## src/rtl/lcd_mode_sequencer.sv

```systemverilog
// lcd_mode_sequencer: per-dot LCD timing controller.
// Counts dots and scanlines. From the position it derives the LCD mode,
// the LY/LYC coincidence flag, the STAT and VBlank interrupt pulses, the
// frame-start pulse and the CPU-side OAM/VRAM access locks.
module lcd_mode_sequencer #(
    parameter int unsigned DOTS_PER_LINE = 456,
    parameter int unsigned OAM_DOTS      = 80,
    parameter int unsigned XFER_DOTS     = 172,
    parameter int unsigned VISIBLE_LINES = 144,
    parameter int unsigned TOTAL_LINES   = 154
) (
    input  logic       clk,
    input  logic       reset,
    input  logic       dot_en,
    input  logic       lcd_enable,
    input  logic [3:0] stat_en,
    input  logic [7:0] lyc,
    output logic [7:0] ly,
    output logic [8:0] dot,
    output logic [1:0] mode,
    output logic       coincidence,
    output logic       stat_irq,
    output logic       vblank_irq,
    output logic       frame_start,
    output logic       oam_lock,
    output logic       vram_lock
);

    localparam logic [1:0] MODE_HBLANK = 2'd0;
    localparam logic [1:0] MODE_VBLANK = 2'd1;
    localparam logic [1:0] MODE_OAM    = 2'd2;
    localparam logic [1:0] MODE_XFER   = 2'd3;

    localparam logic [8:0] DOT_LAST    = 9'(DOTS_PER_LINE - 1);
    localparam logic [8:0] OAM_END     = 9'(OAM_DOTS);
    localparam logic [8:0] XFER_END    = 9'(OAM_DOTS + XFER_DOTS);
    localparam logic [7:0] LY_LAST     = 8'(TOTAL_LINES - 1);
    localparam logic [7:0] LY_VIS_LAST = 8'(VISIBLE_LINES - 1);
    localparam logic [7:0] LY_VBLANK   = 8'(VISIBLE_LINES);

    logic [8:0] dot_r;
    logic [7:0] ly_r;
    logic       en_q_r;
    logic       stat_line_q_r;
    logic       coincidence_r;
    logic       vblank_irq_r;
    logic       frame_start_r;

    logic [8:0] dot_next_s;
    logic [7:0] ly_next_s;
    logic       advance_s;
    logic       line_end_s;
    logic       frame_wrap_s;
    logic       vblank_set_s;
    logic       frame_start_set_s;
    logic [1:0] mode_s;
    logic       stat_line_s;

    // Next dot/line position: cleared while disabled or on the enabling clock,
    // otherwise advanced by one dot on dot_en with line and frame wrap.
    always_comb begin
        dot_next_s = dot_r;
        ly_next_s  = ly_r;
        if (!lcd_enable || !en_q_r) begin
            dot_next_s = 9'd0;
            ly_next_s  = 8'd0;
        end else if (dot_en) begin
            if (dot_r == DOT_LAST) begin
                dot_next_s = 9'd0;
                if (ly_r == LY_LAST) begin
                    ly_next_s = 8'd0;
                end else begin
                    ly_next_s = ly_r + 8'd1;
                end
            end else begin
                dot_next_s = dot_r + 9'd1;
                ly_next_s  = ly_r;
            end
        end else begin
            dot_next_s = dot_r;
            ly_next_s  = ly_r;
        end
    end

    // Event decode for the registered one-clock pulses.
    always_comb begin
        advance_s         = en_q_r & lcd_enable & dot_en;
        line_end_s        = advance_s & (dot_r == DOT_LAST);
        frame_wrap_s      = line_end_s & (ly_r == LY_LAST);
        vblank_set_s      = line_end_s & (ly_r == LY_VIS_LAST);
        frame_start_set_s = lcd_enable & (~en_q_r | frame_wrap_s);
    end

    // Mode from the registered position; a disabled LCD reports HBlank.
    always_comb begin
        mode_s = MODE_HBLANK;
        if (!en_q_r) begin
            mode_s = MODE_HBLANK;
        end else if (ly_r >= LY_VBLANK) begin
            mode_s = MODE_VBLANK;
        end else if (dot_r < OAM_END) begin
            mode_s = MODE_OAM;
        end else if (dot_r < XFER_END) begin
            mode_s = MODE_XFER;
        end else begin
            mode_s = MODE_HBLANK;
        end
    end

    // Combined STAT source line, held low while the LCD is disabled.
    always_comb begin
        stat_line_s = 1'b0;
        if (en_q_r) begin
            stat_line_s = (stat_en[0] & (mode_s == MODE_HBLANK)) |
                          (stat_en[1] & (mode_s == MODE_VBLANK)) |
                          (stat_en[2] & (mode_s == MODE_OAM))    |
                          (stat_en[3] & coincidence_r);
        end else begin
            stat_line_s = 1'b0;
        end
    end

    // State registers: position, enable history, STAT edge memory and pulses.
    always_ff @(posedge clk) begin
        if (reset) begin
            dot_r         <= 9'd0;
            ly_r          <= 8'd0;
            en_q_r        <= 1'b0;
            stat_line_q_r <= 1'b0;
            coincidence_r <= 1'b0;
            vblank_irq_r  <= 1'b0;
            frame_start_r <= 1'b0;
        end else begin
            dot_r         <= dot_next_s;
            ly_r          <= ly_next_s;
            en_q_r        <= lcd_enable;
            stat_line_q_r <= stat_line_s;
            coincidence_r <= (ly_next_s == lyc);
            vblank_irq_r  <= vblank_set_s;
            frame_start_r <= frame_start_set_s;
        end
    end

    assign ly          = ly_r;
    assign dot         = dot_r;
    assign mode        = mode_s;
    assign coincidence = coincidence_r;
    // Rising edge of the STAT line only: a source taking over while another
    // is still active keeps the line high and raises no new request.
    assign stat_irq    = stat_line_s & ~stat_line_q_r;
    assign vblank_irq  = vblank_irq_r;
    assign frame_start = frame_start_r;
    assign oam_lock    = (mode_s == MODE_OAM) | (mode_s == MODE_XFER);
    assign vram_lock   = (mode_s == MODE_XFER);

endmodule
```

## config.mk

```make
export PLATFORM = asap7
export DESIGN_NAME = lcd_mode_sequencer
export DESIGN_NICKNAME = d
export VERILOG_FILES = /design/src/rtl/lcd_mode_sequencer.sv
export SDC_FILE = /design/constraint.sdc
export NUM_CORES = 1
export LEC_CHECK = 0
export ABC_CLOCK_PERIOD_IN_PS = 400
export BUFFER_PORTS_ARGS = -buffer_cell BUFx3_ASAP7_75t_R
export CORE_MARGIN = 1.2
export CORE_UTILIZATION = 40
export CORNER = TC
export DETAILED_ROUTE_END_ITERATION = 8
export SYNTH_ARGS = -nofsm -noshare
export SYNTH_HDL_FRONTEND = slang
export SYNTH_SLANG_ARGS = --single-unit
```

## constraint.sdc

```tcl
# times in ps, capacitances in fF
create_clock -name clk -period 400 [get_ports clk]
set_input_delay 80 -clock clk [delete_from_list [all_inputs] [get_ports clk]]
set_output_delay 80 -clock clk [all_outputs]
set_load 2 [all_outputs]
```

======== Word level (Yosys, flattened, before mapping) ========
Index checks and enable logic that the tools add are counted.
W data, S select, Z words.
operators by class
  muxes and demuxes ....................... 10
  $add $sub $neg .......................... 2
  magnitude comparators ................... 3
  equality and inequality tests ........... 7
  bitwise operators ....................... 18
  reductions and logical operators ........ 5
operators with widths
  operator               count
  $mux W8                4
  $eq A8 B8 Y1 const B   2
  $and A1 B1 Y1          11
  $add A9 B1 Y9 const B  1
  $eq A9 B9 Y1 const B   1
  $lt A9 B7 Y1 const B   1
  $lt A9 B8 Y1 const B   1
  $mux W9                1
  $add A8 B1 Y8 const B  1
  $eq A8 B8 Y1           1
  $ge A8 B8 Y1 const B   1
  $mux W2                4
  $or A1 B1 Y1           5
  $eq A2 B2 Y1 const B   2
  $eq A2 B1 Y1 const B   1
  $logic_not A1 Y1       2
  $logic_not A2 Y1       1
  $not A1 Y1             2
  $reduce_or A2 Y1       1
  $logic_or A1 B1 Y1     1
  $mux W1                1
word-level totals
  logic and storage cells ................. 52
  register bits after elaboration ......... 22

======== Depth between registers and ports, before layout ========
  depth in word-level cells ............... 12
  gate-level depth with buffers ........... 9
  depth with buffers taken out ............ 7

======== Worst setup path after synthesis ========
Ideal clock, no wire load.
  kind .................................... register to register
  start ................................... reg dot_r[6] (netlist: dot[6])
  end ..................................... reg coincidence_r (netlist: coincidence)
  required time ........................... 379.5 ps
  arrival ................................. 340.9 ps
  stages on the path, launching flop included .. 10
  buffers on the path ..................... 2
  slack ................................... 38.6 ps
  cell sequence ........................... DFFHQNx1 -> BUFx6f -> OR2x2 -> OR5x1 -> BUFx3 -> OR5x1 -> OR2x2 -> NAND3x1 -> AND5x1 -> AND4x2
between the ends
  longest elaborated chain between the ends .. 5
RTL lines
  item                      line  text
  start: declaration        41    logic [8:0] dot_r;
  start signal: assignment  134   dot_r <= dot_next_s;
  $eq A9 B9 Y1              68    if (dot_r == DOT_LAST) begin
  $mux W8                   68
  $mux W8                   67    end else if (dot_en) begin
  $mux W8                   64    if (!lcd_enable || !en_q_r) begin
  $eq A8 B8 Y1              138   coincidence_r <= (ly_next_s == lyc);
  end signal: assignment    138
  end: declaration          45    logic coincidence_r;
No other way between the ends.
A chain may end at the register's enable or synchronous reset.

======== Final worst setup path ========
  start ................................... reg dot_r[7] (netlist: dot[7])
  end ..................................... out stat_irq
between the ends
  longest elaborated chain between the ends .. 12
  elaborated cells between the ends (all ways) .. 17
  classes of those cells .................. order compare: 2; eq/ne: 2; mux: 5; bitwise: 7; reduce/logical: 1
RTL lines
  item                                                     line      text
  $lt A9 B8 Y1                                             103       end else if (dot_r < XFER_END) begin
  $mux W2                                                  103
  $mux W2 (*)                                              101       end else if (dot_r < OAM_END) begin
  $mux W2 (*)                                              99        end else if (ly_r >= LY_VBLANK) begin
  $mux W2 (*)                                              97        if (!en_q_r) begin
  $eq A2 B1 Y1 / $logic_not A2 Y1 (equally long branches)  115, 114
  $and A1 B1 Y1, on equally long branches                  115, 114
  $or A1 B1 Y1                                             114       stat_line_s = (stat_en[0] & (mode_s == MODE_HBLANK)) |
  $or A1 B1 Y1 (*)                                         115       (stat_en[1] & (mode_s == MODE_VBLANK)) |
  $or A1 B1 Y1 (*)                                         116       (stat_en[2] & (mode_s == MODE_OAM)) |
  $mux W1 (*)                                              113       if (en_q_r) begin
  $and A1 B1 Y1 (*)                                        150       assign stat_irq = stat_line_s & ~stat_line_q_r;
  end: declaration                                         22        output logic stat_irq,
Every way passes the cells marked *; elsewhere a longest branch is shown, timed or not.

==> results.cfg <==
[floorplanning]
io_pins = 41
die_w_um = 9.757
die_h_um = 9.757
row_count = 26
start_util_pct = 42.31
dieArea_um2 = 95.20
core_area_um2 = 51.18

[sta]
tightest_slew_ps = 106.8
fin_crit_sh_pct = 92.30
slew_headroom_pct = 66.63
tns_ps = 0
finalSetupViolCount = 0
rsz0062_at_grt = no
fin_crit_ps = 369.2
clock-skew-final_ps = 4.560
fmax_ghz = 2.709
drv_slew = 0
hold_viol_final = 0
fin_ws_ps = 30.81

[worst_setup_path]
path_class = flip-flop to output pin
crit_family = compound AO/OA/AOI/OAI gates
worst_path_max_delay_cell = DFFHQNx1
rrSetupSlack_ps = 41
worstReg2RegEnd = coincidence$_SDFF_PP0_
crit_path_end_kind = output pin
crit_fanout = 6
r2r_cells = 7
start_kind = flip-flop
worst-path-buf-inv = 2
cp_common_cell = BUFx3
crit_chain = BUFx3 -> OR3x1 -> OA21x2 -> AO32x1 -> OA211x2 -> BUFx3
required_ps = 320
crit_arrival_ps = 289
r2r_start = dot[7]$_SDFFE_PP0P_
critPathMaxStageDelay_ps = 61

[run_status]
status = finished clean

[placement]
gp_congestion = 0.5560
dp_slack_ps = 43.39
dp_hpwl_um = 393.2
port-buffer-count = 40

[synth]
syn_inst = 183
syn-num-nets = 199
synth-seq-cells = 22
synth_cell_types = 30
yosys-top-cells-area = DFFHQNx1 (30%), AND3x1 (8.1%), INVx1 (5.7%)
synth.largest_area_cell = DFFHQNx1
syn-cell-area_um2 = 21.65
syn-mean-instance-area_um2 = 0.1183
yosysSeqAreaShare_pct = 29.63
yosys_warnings = 1
yosysTopAreaCellShare_pct = 29.63

[global_routing]
overflow = 0
grt_first_pass_wirelength_um = 775
grt_max_degree = 15
grt_util_all_layers_pct = 6.094
grt_pass1_vias = 1638

[clock_network]
clock-root-buffer = BUFx2
htree_levels = 1
cts_resized = 0
numClockSinks = 22
clk_pin_slew_ps = 41
cts_tree = done
cts_setup_buffers = 0
numCtsBuffers = 3
clock_latency_ps = 50
cts-hold-fix-buffers = 0
clock_path_buffers = 2

[final_layout]
nets = 238
drive_gt1_share_pct = 39.82
area_delta_synth_final_pct = 21.89
finish.utilization_pct = 51.57
diodes = 0

[routing]
vias = 1726
dr_wl_m4_um = 30
wl_m2_um = 215
dr.first_iter.drc_count = 15
drt.antenna.violating_nets = 0
dr_wl_m3_um = 213
wl_per_cell_um = 1.740
drt_first_pass_iters = 3
routed_wl_um = 475
via_per_inst = 6.322
drc = 0

[pwr]
p_leak_nw = 25.59
p_per_area_nw_per_um2 = 4134
vdd_drop_max_mv = 1.130
power.total_w = 0.0001091

[job]
maxCapViolations = 0

[hold_path]
hp-class = primary input to flip-flop
min_path_cells = 2
min_to = en_q_r$_SDFF_PP0_
holdCritStartpoint = lcd_enable
==> final cells by class <==
class                   instances  area [um^2]
clock buffers                   3       0.2187
clock inverters                 1      0.07290
fillers                       292        24.79
inverters                      28        1.225
multi-input cells             125        13.27
flip-flops and latches         22        6.415
well taps                      52        1.516
repair buffers                 42        3.674
==> cell usage in the layout, fill, tap and decap left out, drive strengths merged, types with 2 or more instances in the layout <==
master / count
NOR2: 7
AND2: 10
OA211: 7
AOI221: 2
AND4: 5
OAI21: 5
OR5: 4
XNOR2: 6
OA21: 6
AO21: 4
AO31: 2
AND3: 20
NAND2: 11
AND5: 3
BUF: 45
OR2: 8
AOI21: 2
OR3: 12
OR4: 3
AO32: 2
DFFHQN: 22
INV: 29
NAND3: 2
==> registers in the layout, summed over array words and instances, names as in the netlist <==
name,cells
coincidence,1
ly,8
vblank_irq,1
dot,9
frame_start,1
stat_line_q_r,1
en_q_r,1
==> where the power goes <==
part	leakage (nW)	internal [W]	total (W)	switching, W
combinational	20.5	0.00000722	0.0000134	0.00000614
sequential	4.83	0.0000648	0.0000652	0.000000375
clock	0.281	0.00000888	0.0000305	0.0000217
total	25.6	0.0000809	0.000109	0.0000282
==> how the worst max path moves through the flow <==
stage | startpoint | endpoint | slack, ps | cells past startpoint
floorplan | dot[6]$_SDFFE_PP0P_ | coincidence$_SDFF_PP0_ | 39 | 9
global placement | dot_en | coincidence$_SDFF_PP0_ | 47 | 8
detailed placement | dot_en | coincidence$_SDFF_PP0_ | 43 | 8
CTS | dot[7]$_SDFFE_PP0P_ | stat_irq | 31 | 6
global route | dot[7]$_SDFFE_PP0P_ | stat_irq | 19 | 6
finish | dot[7]$_SDFFE_PP0P_ | stat_irq | 31 | 6
==> cells by family after synthesis <==
group                     count (synthesis)  synth area share (%)
and+or+nand+nor                          85                 36.57
buffers and inverters                    36                 9.091
AOI/OAI and AO/OA                        33                 19.53
DFF                                      22                 29.63
xor gates and xnor gates                  7                 5.185
==> per-stage QoR <==
stage	cell area (um^2)	hold slack, ps	std cells
2_1_floorplan	21.65	70.76	183
3_3_place_gp	26.10	72.86	269
3_5_place_dp	26.10	74.22	269
4_1_cts	26.39	50.56	273
5_1_grt	26.39	49.41	273
6_report	26.39	51.64	273
==> synth_stat cells (all sizes together) <==
cell type and n:
AOI221 2, OAI21 5, NOR2 7, NAND2 11, AND5 3, XNOR2 6, AO21 4, AND3 20
OR5 4, OR2 8, AND2 10, AO211 1, OR3 12, OR4 3, OAI22 1, AO31 2
XOR2 1, INV 28, AND4 5, OA211 7, OA21 6, NAND3 2, AOI21 2, AO221 1
BUF 8, AO32 2, DFFHQN 22
==> layer usage <==
layer / track usage [%] / part of all wire [%]
M2: 14.56 / 45
M3: 11.69 / 45
M4: 1.467 / 6.3
M5: 1.653 / 3.2
M6: 0 / 0
M7: 0 / 0
Note: power is estimated with default switching activity, not from simulation.
